This design was run with a modified .lib file in place of the original IHP SG13G2 PDK's. Gate delays, capacitances and power were changed (see the excerpt below), so these are not the results of the original IHP SG13G2. The PDK's .lef, .gds and wire RC files are unchanged.

`src/rtl/otter_mem_pkg.sv`:
```
// Shared types and constants for the OTTER data-memory port arbiter.
package otter_mem_pkg;

    typedef enum logic {IDLE, WAIT} arb_state_t;
    typedef enum logic {OWN_IF, OWN_MEM} arb_owner_t;

    // funct3 size/sign codes carried on the port unchanged
    localparam logic [2:0] SZ_BYTE = 3'b000;
    localparam logic [2:0] SZ_HALF = 3'b001;
    localparam logic [2:0] SZ_WORD = 3'b010;
    localparam logic [2:0] SZ_BU   = 3'b100;
    localparam logic [2:0] SZ_HU   = 3'b101;

    localparam int GNT_IF  = 0;
    localparam int GNT_MEM = 1;
    localparam int CNT_W   = 4;

endpackage

```
`src/rtl/arb_grant_sel.sv`:
```
// Combinational grant selection: MEM has priority unless its streak has starved IF.
module arb_grant_sel
    import otter_mem_pkg::*;
#(
    parameter int unsigned MAX_STREAK = 4
) (
    input  logic             idle,
    input  logic             if_req,
    input  logic             mem_req,
    input  logic [CNT_W-1:0] streak,
    output logic [1:0]       grant
);

    localparam logic [CNT_W-1:0] STREAK_LIMIT = CNT_W'(MAX_STREAK);

    logic force_if;

    assign force_if = (streak == STREAK_LIMIT);

    always_comb begin
        grant = '0;
        if (idle) begin
            if (mem_req && !(if_req && force_if)) begin
                grant[GNT_MEM] = 1'b1;
            end else if (if_req) begin
                grant[GNT_IF] = 1'b1;
            end
        end
    end

endmodule

```
`src/rtl/mem_port_arbiter.sv`:
```
// Shares one data-memory port between instruction fetch and the memory stage.
// Optional build macro ARB_PERF_CNT_EN adds saturating per-requester wait-cycle counters.
module mem_port_arbiter
    import otter_mem_pkg::*;
#(
    parameter int unsigned LATENCY    = 1,
    parameter int unsigned MAX_STREAK = 4
) (
    input  logic        ARB_CLOCK,
    input  logic        ARB_RESET_N,
    input  logic        IF_REQ,
    input  logic [31:0] IF_ADDR,
    output logic        IF_GNT,
    output logic        IF_RVALID,
    output logic [31:0] IF_RDATA,
    input  logic        MEM_REQ,
    input  logic        MEM_WE,
    input  logic [31:0] MEM_ADDR,
    input  logic [31:0] MEM_WDATA,
    input  logic [2:0]  MEM_SIZE,
    output logic        MEM_GNT,
    output logic        MEM_RVALID,
    output logic [31:0] MEM_RDATA,
    output logic [31:0] P_ADDR,
    output logic [31:0] P_WDATA,
    output logic [2:0]  P_SIZE,
    output logic        P_RDEN,
    output logic        P_WE,
    input  logic [31:0] P_RDATA
`ifdef ARB_PERF_CNT_EN
    ,
    output logic [31:0] PERF_IF_WAIT,
    output logic [31:0] PERF_MEM_WAIT
`endif
);

    localparam logic [CNT_W-1:0] CNT_INIT     = CNT_W'(LATENCY - 1);
    localparam logic [CNT_W-1:0] STREAK_LIMIT = CNT_W'(MAX_STREAK);

    arb_state_t       state;
    arb_owner_t       owner;
    logic             owner_we;
    logic [CNT_W-1:0] wait_cnt;
    logic [CNT_W-1:0] streak;
    logic [1:0]       grant;
    logic             idle;

    // Gating with reset keeps grants and strobes quiet while reset is held.
    assign idle = (state == IDLE) && ARB_RESET_N;

    arb_grant_sel #(
        .MAX_STREAK (MAX_STREAK)
    ) u_grant_sel (
        .idle    (idle),
        .if_req  (IF_REQ),
        .mem_req (MEM_REQ),
        .streak  (streak),
        .grant   (grant)
    );

    assign IF_GNT  = grant[GNT_IF];
    assign MEM_GNT = grant[GNT_MEM];

    always_comb begin
        P_ADDR  = '0;
        P_WDATA = '0;
        P_SIZE  = '0;
        P_RDEN  = 1'b0;
        P_WE    = 1'b0;
        if (grant[GNT_MEM]) begin
            P_ADDR  = MEM_ADDR;
            P_WDATA = MEM_WDATA;
            P_SIZE  = MEM_SIZE;
            P_WE    = MEM_WE;
            P_RDEN  = !MEM_WE;
        end else if (grant[GNT_IF]) begin
            P_ADDR  = IF_ADDR;
            P_SIZE  = SZ_WORD;
            P_RDEN  = 1'b1;
        end
    end

    always_ff @(posedge ARB_CLOCK or negedge ARB_RESET_N) begin
        if (!ARB_RESET_N) begin
            state      <= IDLE;
            owner      <= OWN_IF;
            owner_we   <= 1'b0;
            wait_cnt   <= '0;
            streak     <= '0;
            IF_RVALID  <= 1'b0;
            IF_RDATA   <= '0;
            MEM_RVALID <= 1'b0;
            MEM_RDATA  <= '0;
        end else begin
            IF_RVALID  <= 1'b0;
            MEM_RVALID <= 1'b0;
            case (state)
                IDLE: begin
                    if (|grant) begin
                        owner    <= grant[GNT_MEM] ? OWN_MEM : OWN_IF;
                        owner_we <= grant[GNT_MEM] && MEM_WE;
                        wait_cnt <= CNT_INIT;
                        state    <= WAIT;
                    end
                end
                WAIT: begin
                    if (wait_cnt == '0) begin
                        state <= IDLE;
                        if (owner == OWN_IF) begin
                            IF_RVALID <= 1'b1;
                            IF_RDATA  <= P_RDATA;
                        end else begin
                            MEM_RVALID <= 1'b1;
                            MEM_RDATA  <= owner_we ? '0 : P_RDATA;
                        end
                    end else begin
                        wait_cnt <= wait_cnt - 1'b1;
                    end
                end
                default: state <= IDLE;
            endcase

            // Streak only grows while IF is actually being passed over.
            if (grant[GNT_IF] || !IF_REQ) begin
                streak <= '0;
            end else if (grant[GNT_MEM] && (streak != STREAK_LIMIT)) begin
                streak <= streak + 1'b1;
            end
        end
    end

`ifdef ARB_PERF_CNT_EN
    always_ff @(posedge ARB_CLOCK or negedge ARB_RESET_N) begin
        if (!ARB_RESET_N) begin
            PERF_IF_WAIT  <= '0;
            PERF_MEM_WAIT <= '0;
        end else begin
            if (IF_REQ && !IF_GNT && (PERF_IF_WAIT != '1)) begin
                PERF_IF_WAIT <= PERF_IF_WAIT + 1'b1;
            end
            if (MEM_REQ && !MEM_GNT && (PERF_MEM_WAIT != '1)) begin
                PERF_MEM_WAIT <= PERF_MEM_WAIT + 1'b1;
            end
        end
    end
`endif

endmodule
```
`config.mk`:
```
export PLATFORM = ihp-sg13g2
export DESIGN_NAME = mem_port_arbiter
export DESIGN_NICKNAME = d
export VERILOG_FILES = /design/src/rtl/otter_mem_pkg.sv /design/src/rtl/arb_grant_sel.sv /design/src/rtl/mem_port_arbiter.sv
export SDC_FILE = /design/constraint.sdc
export NUM_CORES = 1
export LEC_CHECK = 0
export BUFFER_PORTS_ARGS = -buffer_cell sg13g2_buf_2
export CORE_UTILIZATION = 42
export CTS_CLUSTER_SIZE = 5
export DETAILED_ROUTE_END_ITERATION = 16
export LIB_FILES = /design/modified/sg13g2_stdcell_typ_1p20V_25C.lib
export PLACE_DENSITY = 0.79
export SLEW_MARGIN = 40
export SYNTH_ARGS = -nofsm -noshare
export SYNTH_HDL_FRONTEND = slang
export SYNTH_SLANG_ARGS = --single-unit
```
`constraint.sdc`:
```
create_clock -name ARB_CLOCK -period 1.13 [get_ports ARB_CLOCK]
set_input_delay 0.226 -clock ARB_CLOCK [delete_from_list [all_inputs] [get_ports ARB_CLOCK]]
set_output_delay 0.226 -clock ARB_CLOCK [all_outputs]
set_load 0.05 [all_outputs]
```
`ihp-sg13g2_excerpts/config.mk`:
```
# From ihp-sg13g2/config.mk (excerpt)
# A value set with ?= is a default, which the design's own settings replace.
export DONT_USE_CELLS += \
sg13g2_lgcp_1 \
sg13g2_sighold \
sg13g2_slgcp_1 \
sg13g2_dfrbp_2
export IO_PLACER_V ?= Metal2
export IO_PLACER_H ?= Metal3
export MIN_ROUTING_LAYER    ?= Metal2
export MAX_ROUTING_LAYER    ?= Metal5
```
`ihp-sg13g2_excerpts/tech.lef`:
```
# From ihp-sg13g2/lef/sg13g2_tech.lef (excerpt)
LAYER Metal2
  TYPE ROUTING ;
  DIRECTION VERTICAL ;
  PITCH 0.48 ;
  WIDTH 0.20 ;
END Metal2
LAYER Metal3
  TYPE ROUTING ;
  DIRECTION HORIZONTAL ;
  PITCH 0.42 ;
  WIDTH 0.20 ;
END Metal3
LAYER Metal4
  TYPE ROUTING ;
  DIRECTION VERTICAL ;
  PITCH 0.48 ;
  WIDTH 0.20 ;
END Metal4
LAYER Metal5
  TYPE ROUTING ;
  DIRECTION HORIZONTAL ;
  PITCH 0.42 ;
  WIDTH 0.20 ;
END Metal5
# From ihp-sg13g2/lef/sg13g2_stdcell.lef (excerpt)
SITE CoreSite
  CLASS CORE ;
  SIZE 0.48 BY 3.78 ;
END CoreSite
```
`ihp-sg13g2_excerpts/setRC.tcl`:
```
# From ihp-sg13g2/setRC.tcl (excerpt)
# kohm/um and pF/um, for estimates until the routed wires are extracted.
set_layer_rc -layer Metal2 -resistance 2.53519E-03 -capacitance 1.69121E-04
set_layer_rc -layer Metal3 -resistance 1.54329E-03 -capacitance 1.82832E-04
set_layer_rc -layer Metal4 -resistance 6.31424E-04 -capacitance 1.66454E-04
set_layer_rc -layer Metal5 -resistance 6.84051E-04 -capacitance 8.57431E-05
set_wire_rc -signal -resistance 2.07259E-03 -capacitance 1.73072E-04
set_wire_rc -clock -resistance 2.48603E-03 -capacitance 1.44812E-04
```
`ihp-sg13g2_excerpts/modified/cells.lib`:
```
/* Modified .lib (not the original IHP SG13G2 values) */
/* Excerpt of the modified library that the flow read. Cells: for some kinds of gate, the type with
   the most instances after synthesis of run 1. It also covers part of the worst setup path after
   layout of run 1. Some of that path's arcs have their delay table, with only the index points near
   the path's slews and loads. Further tables are examples, with their first few index points only.
   Other cells, attributes and tables are omitted. */
/* /design/modified/sg13g2_stdcell_typ_1p20V_25C.lib (modified) */
library (sg13g2_stdcell_typ_1p20V_25C) {
  delay_model : table_lookup;
  capacitive_load_unit (1,pf);
  leakage_power_unit : "1pW";
  time_unit : "1ns";
  voltage_unit : "1V";
  input_threshold_pct_fall : 50;
  input_threshold_pct_rise : 50;
  nom_voltage : 1.2;
  output_threshold_pct_fall : 50;
  output_threshold_pct_rise : 50;
  slew_lower_threshold_pct_fall : 20;
  slew_lower_threshold_pct_rise : 20;
  slew_upper_threshold_pct_fall : 80;
  slew_upper_threshold_pct_rise : 80;
  power_lut_template (POWER_7x7ds1) {
    variable_1 : input_transition_time;
    variable_2 : total_output_net_capacitance;
  }
  lu_table_template (TIMING_DELAY_7x7ds1) {
    variable_1 : input_net_transition;
    variable_2 : total_output_net_capacitance;
  }
  power_lut_template (passive_POWER_7x1ds1) {
    variable_1 : input_transition_time;
  }
  cell (sg13g2_a21oi_1) {
    area : 9.072;
    cell_leakage_power : 68.6862;
    pin (Y) {
      direction : "output";
      function : "!((A1*A2)+B1)";
      max_capacitance : 0.3;
    }
    pin (A1) {
      direction : "input";
      capacitance : 0.00289336;
      rise_capacitance : 0.00286648;
      fall_capacitance : 0.00292024;
    }
    pin (A2) {
      direction : "input";
      capacitance : 0.00292751;
      rise_capacitance : 0.00297199;
      fall_capacitance : 0.00288303;
    }
    pin (B1) {
      direction : "input";
      capacitance : 0.00276316;
      rise_capacitance : 0.00283085;
      fall_capacitance : 0.00269548;
    }
  }
  cell (sg13g2_a21oi_2) {
    area : 14.5152;
    pin (Y) {
      direction : "output";
      function : "!((A1*A2)+B1)";
      max_capacitance : 0.6;
      timing () {
        related_pin : "A2";
        timing_sense : negative_unate;
        timing_type : combinational;
        cell_rise (TIMING_DELAY_7x7ds1) {
          index_1 ("0.0966, 0.174, 0.3294");
          index_2 ("0.001, 0.0468");
          values ( \
            "0.118608, 0.330473", \
            "0.142748, 0.372503", \
            "0.173715, 0.446749" \
          );
        }
      }
    }
    pin (A1) {
      direction : "input";
      capacitance : 0.00558052;
      rise_capacitance : 0.00552779;
      fall_capacitance : 0.00563324;
    }
    pin (A2) {
      direction : "input";
      capacitance : 0.00583707;
      rise_capacitance : 0.00592451;
      fall_capacitance : 0.00574963;
    }
    pin (B1) {
      direction : "input";
      capacitance : 0.00541451;
      rise_capacitance : 0.00555038;
      fall_capacitance : 0.00527862;
    }
  }
  cell (sg13g2_and2_1) {
    area : 9.072;
    cell_leakage_power : 59.1723;
    pin (X) {
      direction : "output";
      function : "(A*B)";
      max_capacitance : 0.3;
      timing () {
        related_pin : "A";
        timing_sense : positive_unate;
        timing_type : combinational;
        cell_rise (TIMING_DELAY_7x7ds1) {
          index_1 ("0.0186, 0.0966");
          index_2 ("0.001, 0.0234");
          values ( \
            "0.0967943, 0.19722", \
            "0.143791, 0.245638" \
          );
        }
      }
    }
    pin (A) {
      direction : "input";
      capacitance : 0.00170352;
      rise_capacitance : 0.00170473;
      fall_capacitance : 0.0017023;
    }
    pin (B) {
      direction : "input";
      capacitance : 0.0016992;
      rise_capacitance : 0.00173496;
      fall_capacitance : 0.00166344;
    }
  }
  cell (sg13g2_buf_1) {
    area : 7.2576;
    cell_leakage_power : 48.5395;
    pin (X) {
      direction : "output";
      function : "A";
      max_capacitance : 0.3;
      timing () {
        related_pin : "A";
        timing_sense : positive_unate;
        timing_type : combinational;
        cell_fall (TIMING_DELAY_7x7ds1) {
          index_1 ("0.0186, 0.0966, 0.174");
          index_2 ("0.001, 0.0234, 0.039");
          values ( \
            "0.0521713, 0.106812, 0.141346", \
            "0.0846265, 0.140715, 0.175314", \
            "0.104367, 0.161829, 0.196537" \
          );
        }
      }
    }
    pin (A) {
      direction : "input";
      capacitance : 0.00158437;
      rise_capacitance : 0.00160491;
      fall_capacitance : 0.00156383;
    }
  }
  cell (sg13g2_dfrbpq_1) {
    area : 48.9888;
    cell_leakage_power : 239.943;
    pin (Q) {
      direction : "output";
      function : "IQ";
      max_capacitance : 0.3;
      timing () {
        related_pin : "CLK";
        timing_sense : non_unate;
        timing_type : rising_edge;
        cell_fall (TIMING_DELAY_7x7ds1) {
          index_1 ("0.0186, 0.0966");
          index_2 ("0.001, 0.0234");
          values ( \
            "0.158914, 0.215392", \
            "0.197651, 0.254259" \
          );
        }
      }
    }
    pin (CLK) {
      direction : "input";
      capacitance : 0.00268659;
      rise_capacitance : 0.00288027;
      fall_capacitance : 0.00246063;
      internal_power () {
        rise_power (passive_POWER_7x1ds1) {
          index_1 ("0.0186, 0.0966");
          values ( \
            "0.00740136, 0.00714254" \
          );
        }
      }
    }
    pin (D) {
      direction : "input";
      capacitance : 0.00137703;
      rise_capacitance : 0.00136724;
      fall_capacitance : 0.00138683;
    }
    pin (RESET_B) {
      direction : "input";
      capacitance : 0.00493406;
      rise_capacitance : 0.00494369;
      fall_capacitance : 0.00492603;
    }
    ff (IQ,IQN) {
      clear : "RESET_B'";
      clocked_on : "CLK";
      next_state : "D";
    }
  }
  cell (sg13g2_inv_1) {
    area : 5.4432;
    cell_leakage_power : 49.7725;
    pin (Y) {
      direction : "output";
      function : "!(A)";
      max_capacitance : 0.3;
      timing () {
        related_pin : "A";
        timing_sense : negative_unate;
        timing_type : combinational;
        cell_rise (TIMING_DELAY_7x7ds1) {
          index_1 ("0.0186, 0.0966");
          index_2 ("0.001, 0.0234");
          values ( \
            "0.0277623, 0.114611", \
            "0.0537751, 0.171962" \
          );
        }
      }
    }
    pin (A) {
      direction : "input";
      capacitance : 0.00220794;
      rise_capacitance : 0.00224778;
      fall_capacitance : 0.0021681;
    }
  }
  cell (sg13g2_mux2_1) {
    area : 18.144;
    cell_leakage_power : 133.023;
    pin (X) {
      direction : "output";
      function : "(!S*A0)+(S*A1)";
      max_capacitance : 0.3;
      timing () {
        related_pin : "A0";
        timing_sense : positive_unate;
        timing_type : combinational;
        cell_rise (TIMING_DELAY_7x7ds1) {
          index_1 ("0.0186, 0.0966, 0.174");
          index_2 ("0.001, 0.0234, 0.039");
          values ( \
            "0.0762072, 0.144328, 0.187146", \
            "0.110464, 0.178905, 0.221816", \
            "0.133775, 0.203078, 0.246127" \
          );
        }
      }
      internal_power () {
        related_pin : "S";
        rise_power (POWER_7x7ds1) {
          index_1 ("0.0186, 0.0966");
          index_2 ("0.001, 0.0234");
          values ( \
            "0.00671681, 0.00699845", \
            "0.00664922, 0.00691658" \
          );
        }
      }
    }
    pin (A0) {
      direction : "input";
      capacitance : 0.00272494;
      rise_capacitance : 0.00276655;
      fall_capacitance : 0.00268332;
    }
    pin (A1) {
      direction : "input";
      capacitance : 0.00282692;
      rise_capacitance : 0.00286836;
      fall_capacitance : 0.00278547;
    }
    pin (S) {
      direction : "input";
      capacitance : 0.0049493;
      rise_capacitance : 0.00499466;
      fall_capacitance : 0.00490395;
    }
  }
  cell (sg13g2_nand3_1) {
    area : 9.072;
    cell_leakage_power : 39.2332;
    pin (Y) {
      direction : "output";
      function : "!(A*B*C)";
      max_capacitance : 0.3;
      timing () {
        related_pin : "C";
        timing_sense : negative_unate;
        timing_type : combinational;
        cell_fall (TIMING_DELAY_7x7ds1) {
          index_1 ("0.0186, 0.0966, 0.174");
          index_2 ("0.001, 0.0234, 0.039");
          values ( \
            "0.0874412, 0.294545, 0.436728", \
            "0.126826, 0.342357, 0.485302", \
            "0.15283, 0.38278, 0.527608" \
          );
        }
      }
      internal_power () {
        related_pin : "C";
        rise_power (POWER_7x7ds1) {
          index_1 ("0.0186, 0.0966, 0.174");
          index_2 ("0.001, 0.0234, 0.039");
          values ( \
            "0.00225852, 0.00226996, 0.00223192", \
            "0.00205463, 0.0021675, 0.00216194", \
            "0.00211215, 0.00211334, 0.00214386" \
          );
        }
      }
    }
    pin (A) {
      direction : "input";
      capacitance : 0.00241901;
      rise_capacitance : 0.00244922;
      fall_capacitance : 0.00238879;
    }
    pin (B) {
      direction : "input";
      capacitance : 0.00252797;
      rise_capacitance : 0.00261652;
      fall_capacitance : 0.00243942;
    }
    pin (C) {
      direction : "input";
      capacitance : 0.0025025;
      rise_capacitance : 0.00260421;
      fall_capacitance : 0.0024008;
    }
  }
  cell (sg13g2_nor2_1) {
    area : 7.2576;
    cell_leakage_power : 33.9986;
    pin (Y) {
      direction : "output";
      function : "!(A+B)";
      max_capacitance : 0.3;
      timing () {
        related_pin : "A";
        timing_sense : negative_unate;
        timing_type : combinational;
        cell_rise (TIMING_DELAY_7x7ds1) {
          index_1 ("0.0186, 0.0966, 0.174");
          index_2 ("0.001, 0.0234, 0.039");
          values ( \
            "0.0356557, 0.146979, 0.223292", \
            "0.055769, 0.173434, 0.250003", \
            "0.0666978, 0.196517, 0.274062" \
          );
        }
      }
    }
    pin (A) {
      direction : "input";
      capacitance : 0.00301027;
      rise_capacitance : 0.00298206;
      fall_capacitance : 0.00303849;
    }
    pin (B) {
      direction : "input";
      capacitance : 0.00288987;
      rise_capacitance : 0.00296284;
      fall_capacitance : 0.00281689;
    }
  }
  cell (sg13g2_o21ai_1) {
    area : 9.072;
    cell_leakage_power : 65.8528;
    pin (Y) {
      direction : "output";
      function : "!((A1+A2)*B1)";
      max_capacitance : 0.3;
      timing () {
        related_pin : "A2";
        timing_sense : negative_unate;
        timing_type : combinational;
        cell_rise (TIMING_DELAY_7x7ds1) {
          index_1 ("0.0186, 0.0966, 0.174");
          index_2 ("0.001, 0.0234");
          values ( \
            "0.0573141, 0.212037", \
            "0.0861395, 0.246952", \
            "0.106371, 0.281059" \
          );
        }
      }
    }
    pin (A1) {
      direction : "input";
      capacitance : 0.00259609;
      rise_capacitance : 0.00266742;
      fall_capacitance : 0.00252477;
    }
    pin (A2) {
      direction : "input";
      capacitance : 0.00257226;
      rise_capacitance : 0.00271621;
      fall_capacitance : 0.00242832;
    }
    pin (B1) {
      direction : "input";
      capacitance : 0.00247142;
      rise_capacitance : 0.00254071;
      fall_capacitance : 0.00240212;
    }
  }
  cell (sg13g2_or2_1) {
    area : 9.072;
    cell_leakage_power : 73.5328;
    pin (X) {
      direction : "output";
      function : "(A+B)";
      max_capacitance : 0.3;
      timing () {
        related_pin : "A";
        timing_sense : positive_unate;
        timing_type : combinational;
        cell_rise (TIMING_DELAY_7x7ds1) {
          index_1 ("0.0186, 0.0966, 0.174");
          index_2 ("0.001, 0.0234");
          values ( \
            "0.064258, 0.139469", \
            "0.106625, 0.182432", \
            "0.133947, 0.210745" \
          );
        }
      }
    }
    pin (A) {
      direction : "input";
      capacitance : 0.00224656;
      rise_capacitance : 0.00223796;
      fall_capacitance : 0.00225515;
    }
    pin (B) {
      direction : "input";
      capacitance : 0.00209038;
      rise_capacitance : 0.00213755;
      fall_capacitance : 0.0020432;
    }
  }
}
```
Results with the modified .lib:
* Cells and area after synthesis of run 1, for the excerpt's cell types *
instances and area
  library cell      count  total area (µm²)
  dfrbpq_1          77     3772.1
  nand3_1           66     598.8
  a21oi_1           39     353.8
  o21ai_1           37     335.7
  and2_1            35     317.5
  mux2_1            30     544.3
  buf_1             13     94.3
  nor2_1            5      36.3
  inv_1             5      27.2
  or2_1             3      27.2
  other types (23)  131    1489.5
  total             441    7596.8

* Cell delays on the worst setup path of the routed design of run 1 *
Extracted parasitics: loads include the wires, and delays are computed at the effective capacitance, not at the whole load.

launch
  path type = reg-to-output
  clock arrival at the launching flip-flop = 0.2825 ns

arcs
  library cell  arc       edges         input wire delay (ns)  input transition (ns)  fanout  load capacitance (pF)  cell delay (ns)
  dfrbpq_1      CLK -> Q  rise -> fall  0.0000                 0.0298                 2       0.0058                 0.1765
  nand2b_1      A_N -> Y  fall -> fall  0.0000                 0.0280                 2       0.0062                 0.1360
  buf_1         A -> X    fall -> fall  0.0001                 0.0767                 1       0.0057                 0.0880
  o21ai_1       A2 -> Y   fall -> rise  0.0001                 0.0284                 1       0.0088                 0.1150
  buf_8         A -> X    rise -> rise  0.0001                 0.1176                 6       0.0445                 0.1163
  buf_8         A -> X    rise -> rise  0.0006                 0.0378                 6       0.0361                 0.0778
  nand3_1       C -> Y    rise -> fall  0.0010                 0.0308                 1       0.0144                 0.2186
  a21oi_2       A2 -> Y   fall -> rise  0.0003                 0.2353                 1       0.0114                 0.2112
  buf_8         A -> X    rise -> rise  0.0002                 0.1381                 1       0.0545                 0.1268

end of the path
  arrival = 1.5518 ns
  required time = 0.9040 ns
  slack = -0.6478 ns

Results with the modified .lib:
==> results of run 1 <==
## repair_timing
item                                    in CTS  in global routing
setup buffers                               36                 12
hold endpoints to repair                     0                  0
hold buffers                                 0                  0
resized for setup                          255                 68
pin swaps                                   87                 52
endpoints found under the setup margin     139                148
## critical path, stage by stage, from the launching register on
cell and delay [ps]:
dfrbpq_1 180, nand2b_1 140, buf_1 90, o21ai_1 120, buf_8 120, buf_8 80
nand3_1 220, a21oi_2 210, buf_8 130
## cells in the final DEF, fill, tap and decap left out, drive strengths merged, types with 2 or more instances in the layout
| master | n |
|---|---|
| or2 | 3 |
| dfrbpq | 77 |
| nand3 | 66 |
| nand2 | 40 |
| or3 | 2 |
| buf | 442 |
| nor3 | 2 |
| nor2 | 6 |
| nor2b | 5 |
| nand2b | 40 |
| inv | 6 |
| mux2 | 33 |
| a22oi | 3 |
| o21ai | 37 |
| and2 | 35 |
| a21oi | 39 |
## report_power, final
| group | total [mW] | switching [mW] | internal, mW |
|---|---|---|---|
| Combinational | 7.11 | 4.15 | 2.96 |
| Clock | 1.57 | 0.684 | 0.889 |
| Sequential | 4.02 | 0.468 | 3.56 |
## per-layer routing
metal / routed length [um] / GRT usage (%)
Metal3: 12100 / 18.6
Metal4: 2050 / 0.955
Metal2: 15500 / 34.4
Metal5: 30 / 0
## worst min path at each step
| stage | end | slack (ps) |
|---|---|---|
| after floorplan | wait_cnt[0]$_DFFE_PN0P_ | 290 |
| after global placement | MEM_RDATA[9]$_DFFE_PN0P_ | 290 |
| after detailed placement | MEM_RDATA[21]$_DFFE_PN0P_ | 300 |
| after CTS | IF_RDATA[28]$_DFFE_PN0P_ | 120 |
| after global routing | IF_RDATA[27]$_DFFE_PN0P_ | 120 |
| final | IF_RDATA[28]$_DFFE_PN0P_ | 140 |
## logic make-up after synthesis
group	synth area share, %
AND/OR/NAND/NOR	23.8
AO/OA/AOI/OAI	9.86
flip-flops	49.7
buffers and inverters	8.69
multiplexers	7.95
## layout make-up
cell class,instances,area (um2),area share (%)
repair buffers,422,6000,43.5
flip-flops and latches,77,3770,27.4
multi-input cells,318,3540,25.7
clock buffers,20,435,3.16
inverters,6,45.4,0.329
## sequential cells by signal, indices dropped and copies added (netlist names)
register    count
IF_RDATA       32
streak          4
owner_we        1
IF_RVALID       1
MEM_RVALID      1
MEM_RDATA      32
state           1
owner           1
wait_cnt        4
## metrics by stage
stage	utilization [%]	hold WS [ps]
after floorplan	-	289
after global placement	59.7	291
after detailed placement	59.7	296
after CTS	74.8	124
after global routing	77.9	116
final	77.9	136
==> flow_summary.toml, run 1 <==
[clock_network]
cts_made_buffers = 17
clk-insertion-delay-late_ps = 290
cts_root_buffer = "buf_4"
cts_tree = "built"
path_clk_slew_ps = 30
clockBufferDepth = 2
cts.sinks = 77
htree_levels = 4

[detailed_routing]
drt_pass1_iterations = 5
wl_per_cell_um = 35.2
ant_nets = 0
wirelength_um = 29700
drc = 0
num_vias = 5088
drt-vias-per-instance = 6.04
drtIter0Drc = 470

[floorplanning]
tapCellCount = 0
dieArea_mm2 = 0.0287
num_rows = 35
die_h_um = 169
core_mm2 = 0.0177
start_util_pct = 42.9
fp.dieW_um = 169
io-pin-count = 273

[logic_synthesis]
yosysWarnings = 1
synth_seq_cells = 77
synthTopCellsByCount = "dfrbpq_1, nand3_1, a21oi_1, nand2_1, nand2b_1"
synthFlopType = "dfrbpq_1"
syn_area_mm2 = 0.00760
seq_area_frac_synth_pct = 49.7
yosysMostFrequentCell = "dfrbpq_1"
synth_top_cells_by_area = "dfrbpq_1, nand3_1, mux2_1"
synth_cell_types = 33
synth_nets = 577
syn_area_per_cell_um2 = 17.2
postSynthCellCount = 441
synth_top_area_share_pct = 49.7
yosysTopAreaCell = "dfrbpq_1"

[sta]
slew_viol_final = 0
setup_tns_ps = -43940
drv_fanout = 1
rsz0062_at_grt = "true"
timing_worst_slew_pin_value_ps = 252
clock_skew_ps = 7.22
slew_headroom_pct = 90.0
setup_viol = 137
finalCritPeriodShare_pct = 157
min_period_ps = 1780
worst_slack_ps = -648
hold_violations = 0
max_freq_mhz = 562

[critical_path]
r2r_end = "streak[3]$_DFFE_PN0P_"
path_class = "reg -> out"
cp-endpoint = "P_ADDR[11]"
worstPathArrival_ps = 1550
setup.worst_path.start = "streak[3]$_DFFE_PN0P_"
worst-r2r-setup-slack_ps = -570
critical_path.max_fanout = 6
cp-start-kind = "flip-flop"
rr_worst_depth = 18
r2r-start = "streak[3]$_DFFE_PN0P_"
cp-end-kind = "output port"
worstPathRequired_ps = 900

[grt]
grt_usage_pct = 13.0
overflow = 0
antenna_found_initial = 0
first_global_vias = 5073
grt_first_pass_wirelength_um = 40900
grt_max_degree = 17

[hold_path]
holdPathStages = 2
min_from = "P_RDATA[28]"
hold_class = "in -> reg"

[finish]
synthToLayoutAreaGrowth_pct = 81.6
fillers = 620
layout.nets = 978
stdcell_count = 843
drive_gt1_share_pct = 57.4
fin_area_mm2 = 0.0138
antenna_cells = 0

[power]
finalPower_mw = 12.7
power_density_mw_per_mm2 = 921
ir_drop_mv = 13.7
leakagePower_nw = 199

[placement]
place_inst = 785
dp_worst_setup_slack_ps = -359
gp_congestion = 0.666
portBuffers = 272
dp_hpwl_um = 19200
placed_area_mm2 = 0.0106

[outcome]
outcome = "complete, but fails checks"
violations = "max-fanout violations, negative setup slack"

[flow_run]
cap_viol_max_count = 0
Note: power is estimated with default switching activity, not from simulation.
==> run 2, diff against run 1 <==
--- a/config.mk
+++ b/config.mk
@@ -5,12 +5,12 @@
 export SDC_FILE = /design/constraint.sdc
 export NUM_CORES = 1
 export LEC_CHECK = 0
-export BUFFER_PORTS_ARGS = -buffer_cell sg13g2_buf_2
-export CORE_UTILIZATION = 42
+export CORE_UTILIZATION = 56
 export CTS_CLUSTER_SIZE = 5
 export DETAILED_ROUTE_END_ITERATION = 16
+export DONT_BUFFER_PORTS = 1
 export LIB_FILES = /design/modified/sg13g2_stdcell_typ_1p20V_25C.lib
-export PLACE_DENSITY = 0.79
+export PLACE_DENSITY = 0.77
 export SLEW_MARGIN = 40
 export SYNTH_ARGS = -nofsm -noshare
 export SYNTH_HDL_FRONTEND = slang
Results with the modified .lib:
==> run 2 against run 1 <==
Compared with the run above:
- the run still ends with max-fanout violations, negative setup slack unresolved
- worst hold slack worse by 94 ps
- flip-flop and latch count unchanged
- non-clock buffer count down 270
- clock skew down 3.1 ps
- fmax up 1.1%
- count of clock-buffer cells in the layout unchanged
==> flow_summary.toml, run 2 (synthesis results as in run 1) <==
[power]
leakagePower_nw = 135
power_density_mw_per_mm2 = 1040
ir_drop_mv = 19.6
finalPower_mw = 10.9

[grt]
antenna_found_initial = 0
grt_first_pass_wirelength_um = 29200
use_metal4_pct = 0
grt_max_degree = 82
first_global_vias = 3735
use_metal3_pct = 17.9
grtUsagemetal2_pct = 28.5
busiest_layer = "Metal2"
overflow = 0
grt_usage_pct = 11.3

[clock_network]
path_clk_slew_ps = 30
clockBufferDepth = 2
cts.sinks = 77
clk-insertion-delay-late_ps = 290
cts_root_buffer = "buf_4"
cts_tree = "built"
htree_levels = 4
cts_made_buffers = 17
cts_hold_buf = 0

[flow_run]
cap_viol_max_count = 0

[finish]
mostFrequentLayoutCell = "buf_8"
final_cell_mix = "buf_8, dfrbpq_1, nand3_1"
synthToLayoutAreaGrowth_pct = 37.9
layout.nets = 708
antenna_cells = 0
reg.largest.list = "IF_RDATA x32, MEM_RDATA x32"
drive_gt1_share_pct = 41.5

[sta]
finalCritPeriodShare_pct = 156
clock_skew_ps = 4.16
slew_headroom_pct = 88.8
setup_viol = 106
slew_viol_final = 0
worst_slack_ps = -628
rsz0062_at_grt = "true"
min_period_ps = 1760
timing_worst_slew_pin_value_ps = 280
max_freq_mhz = 569
drv_fanout = 1
hold_violations = 0
holdWs_ps = 42.5

[placement]
dp_hpwl_um = 14500
gp_congestion = 0.723
portBuffers = 0
dp_worst_setup_slack_ps = -373

[detailed_routing]
drtIter0Drc = 197
drc = 0
drt_pass1_iterations = 4
drt-vias-per-instance = 6.47
ant_nets = 0
wl_per_cell_um = 35.6
wirelength_um = 20400
num_vias = 3707

[floorplanning]
start_util_pct = 57.7
core_mm2 = 0.0132
dieArea_mm2 = 0.0229
die_h_um = 151
fp.dieW_um = 151
tapCellCount = 0
num_rows = 30
io-pin-count = 273

[outcome]
violations = "max-fanout violations, negative setup slack"
outcome = "complete, but fails checks"

[critical_path]
worstPathArrival_ps = 1530
cp-start-kind = "flip-flop"
worstPathRequired_ps = 900
cp-end-kind = "output port"
worst-r2r-setup-slack_ps = -150
path_class = "reg -> out"
critical_path.max_fanout = 6

[hold_path]
hold_class = "in -> async"
-- run 2: final timing paths --
| check | to | start | cells past startpoint |
|---|---|---|---|
| setup / recovery | P_ADDR[1] | streak[3]$_DFFE_PN0P_ | 8 |
| hold / removal | IF_RDATA[11]$_DFFE_PN0P_ | ARB_RESET_N | 0 |
| setup reg to reg | streak[3]$_DFFE_PN0P_ | streak[3]$_DFFE_PN0P_ | 12 |
| hold reg to reg | wait_cnt[1]$_DFFE_PN0P_ | wait_cnt[1]$_DFFE_PN0P_ | 2 |
| max in group asynchronous | owner$_DFFE_PN0P_ | ARB_RESET_N | 0 |
| min in group ARB_CLOCK | MEM_RDATA[2]$_DFFE_PN0P_ | P_RDATA[2] | 2 |
-- run 2: report_power, final --
group | internal, mW | switching (mW)
registers | 3.56 | 2.34
logic | 1.87 | 1.63
clock network | 0.888 | 0.636
total | 6.33 | 4.60
-- run 2: critical path: stages, from the launching register on --
cell      delay (ps)
dfrbpq_1         180
nand2b_2         150
buf_2             90
o21ai_1          100
buf_2            140
buf_1            100
nand3_1          210
a21oi_2          160
buf_8            120
-- run 2: repair_timing --
action                                  4_1_cts  5_1_grt
setup buffers                                32       19
pin swaps                                    55       45
resized for setup                           152       64
endpoints found under the setup margin      140      135
-- run 2: metal layers --
| layer | wire length (um) | share of wire [%] |
|---|---|---|
| Metal3 | 8990 | 44 |
| Metal5 | 8 | 0.039 |
| Metal2 | 10900 | 53 |
| Metal4 | 551 | 2.7 |
-- run 2: per-stage QoR --
stage / instances / utilization, % / instance area [um2] / setup TNS (ps)
floorplan: 441 / - / 8010 / -9820
global placement: 519 / 62.4 / 8210 / -20930
finish: 573 / 79.5 / 10500 / -38660
CTS: 568 / 76.2 / 10000 / -36650
global route: 573 / 79.5 / 10500 / -48920
detailed placement: 519 / 62.4 / 8210 / -25590
-- run 2: cell type report --
cell class	count	area, um2
Clock buffer	20	435
Timing Repair Buffer	152	2710
Sequential cell	77	3770
Fill cell	459	2700
Multi-Input combinational cell	318	3520
Inverter	6	38.1
==> run 3, diff against run 2 <==
--- a/config.mk
+++ b/config.mk
@@ -5,12 +5,14 @@
 export SDC_FILE = /design/constraint.sdc
 export NUM_CORES = 1
 export LEC_CHECK = 0
-export CORE_UTILIZATION = 56
+export CELL_PAD_IN_SITES_DETAIL_PLACEMENT = 0
+export CELL_PAD_IN_SITES_GLOBAL_PLACEMENT = 1
+export CORE_UTILIZATION = 42
 export CTS_CLUSTER_SIZE = 5
 export DETAILED_ROUTE_END_ITERATION = 16
 export DONT_BUFFER_PORTS = 1
 export LIB_FILES = /design/modified/sg13g2_stdcell_typ_1p20V_25C.lib
-export PLACE_DENSITY = 0.77
+export PLACE_DENSITY_LB_ADDON = 0.1
 export SLEW_MARGIN = 40
 export SYNTH_ARGS = -nofsm -noshare
 export SYNTH_HDL_FRONTEND = slang
Results with the modified .lib:
==> run 3 against run 2 <==
Compared with the run above:
- the run still ends with max-fanout violations, negative setup slack unresolved
- power grew 5.7%
- via count shrank 1.2%
- flip-flop and latch count is the same
- die area grew 25%
- routed wire length shrank 1.9%
- worst hold slack is essentially flat
- first-iteration DRC count shrank 19%
- sequential power shrank 1%
==> flow_summary.toml, run 3 (synthesis results as in run 1) <==
[finish]
layout.nets = 714
final_cell_mix = "dfrbpq_1, buf_8, nand3_1"
mostFrequentLayoutCell = "dfrbpq_1"
synthToLayoutAreaGrowth_pct = 43.8
drive_gt1_share_pct = 41.3
stdcell_count = 579
antenna_cells = 0
final_util_pct = 61.7
fin_area_mm2 = 0.0109
reg.largest.list = "IF_RDATA x32, MEM_RDATA x32"

[power]
power.internal_mw = 6.91
p_sw_share_pct = 40.2
power_switching_mw = 4.65
pwr-share-seq_pct = 50.5
power_density_mw_per_mm2 = 1060
ir_drop_mv = 43.2
clkPwrFrac_pct = 13.2
leakagePower_nw = 251
finalPower_mw = 11.6
power_frac_comb_pct = 36.3

[sta]
worst_slack_ps = -602
hold_violations = 0
slew_viol_final = 0
max_freq_mhz = 577
drv_fanout = 1
rsz0062_at_grt = "true"
setup_viol = 136
min_period_ps = 1730
holdWs_ps = 42.5
clock_skew_ps = 4.03
slew_headroom_pct = 88.9
finalCritPeriodShare_pct = 153
timing_worst_slew_pin_value_ps = 279

[grt]
grt_first_pass_wirelength_um = 28400
grt_max_degree = 82
overflow = 0
first_global_vias = 3816
antenna_found_initial = 0
grt_usage_pct = 8.89

[floorplanning]
tapCellCount = 0
num_rows = 35
dieArea_mm2 = 0.0287
start_util_pct = 42.9
fp.dieW_um = 169
io-pin-count = 273
die_h_um = 169
core_mm2 = 0.0177

[clock_network]
cts_tree = "built"
cts_root_buffer = "buf_4"
cts_made_buffers = 17
clockBufferDepth = 2
clk-insertion-delay-late_ps = 290
cts.sinks = 77
htree_levels = 4
cts_hold_buf = 0
path_clk_slew_ps = 30

[detailed_routing]
num_vias = 3661
drc = 0
wirelength_um = 20000
drt-vias-per-instance = 6.32
wl_per_cell_um = 34.6
drtIter0Drc = 160
drt_pass1_iterations = 4
ant_nets = 0

[placement]
placed_area_mm2 = 0.00820
dp_hpwl_um = 14700
place_inst = 517
portBuffers = 0
gp_congestion = 0.672

[critical_path]
cp-end-kind = "output port"
crit_top_cell = "buf_2"
worstPathArrival_ps = 1510
worstPathRequired_ps = 900
cp_slowest_stage_delay_ps = 180
critPathBufInv = 4
critical_path.top_delay_family = "buffers and inverters"
path_cells = "nand2b_2 > buf_1 > o21ai_1 > buf_2 > buf_2 > nand3_1 > a21oi_2 > buf_8"
worst-r2r-setup-slack_ps = -560
critical_path.max_fanout = 6
crit_cells = 8
rr_worst_depth = 17
cp-start-kind = "flip-flop"
cpMaxStageDelayCell = "dfrbpq_1"
path_class = "reg -> out"

[outcome]
outcome = "complete, but fails checks"
violations = "max-fanout violations, negative setup slack"

[hold_path]
hold_class = "in -> async"

[flow_run]
cap_viol_max_count = 0
[run 3: final timing paths]
| path | startpoint | end |
|---|---|---|
| min in group ARB_CLOCK | P_RDATA[15] | MEM_RDATA[15]$_DFFE_PN0P_ |
| hold / removal | ARB_RESET_N | IF_RDATA[2]$_DFFE_PN0P_ |
| hold reg to reg | MEM_RDATA[6]$_DFFE_PN0P_ | MEM_RDATA[6]$_DFFE_PN0P_ |
| max in group asynchronous | ARB_RESET_N | IF_RDATA[20]$_DFFE_PN0P_ |
| setup / recovery | streak[3]$_DFFE_PN0P_ | P_ADDR[3] |
| setup reg to reg | streak[3]$_DFFE_PN0P_ | streak[3]$_DFFE_PN0P_ |
[run 3: area by class of cell]
type	instances	area, um2
Clock buffer	20	435
Fill cell	832	6790
Inverter	6	39.9
Multi-Input combinational cell	318	3530
Sequential cell	77	3770
Timing Repair Buffer	158	3150
[run 3: what timing repair did]
item                       4_1_cts  5_1_grt
gates resized for setup        150       82
setup buffers                   48       13
setup endpoints to repair      134      139
pin swaps                       86       39
cloned                           0        0
[run 3: routing by layer]
layer   wire length, um  up-vias  GRT usage, %  part of all wire (%)
Metal3             8690       79          14.0                    43
Metal1                -     1847             -                     -
Metal2            11100     1735          22.4                    55
Metal5                0        -             0                     0
Metal4              271        0        0.0637                   1.4
[run 3: power by group through the flow]
stage / combinational [mW] / sequential (mW) / clock, mW
floorplan: 2.13 / 5.62 / 0
global placement: 2.45 / 5.86 / 0
detailed placement: 2.49 / 5.88 / 0
CTS: 3.28 / 5.87 / 1.56
global route: 4.45 / 5.96 / 1.67
finish: 4.19 / 5.84 / 1.53
[run 3: worst reg2reg max path, stage delays in order, from the launching register on]
cell	delay, ps
dfrbpq_1	180
nand2b_2	170
buf_2	90
buf_1	60
buf_2	70
buf_1	60
buf_1	60
buf_1	60
buf_1	60
buf_1	60
buf_1	60
buf_1	70
buf_2	80
buf_2	70
buf_1	60
buf_1	60
or3_1	180
a21oi_2	100
[run 3: metrics by stage]
step	worst slack (ps)	setup TNS, ps
2_1_floorplan	-197	-9820
3_5_place_dp	-295	-19480
3_3_place_gp	-219	-16200
4_1_cts	-516	-35580
6_report	-602	-42880
5_1_grt	-699	-54100
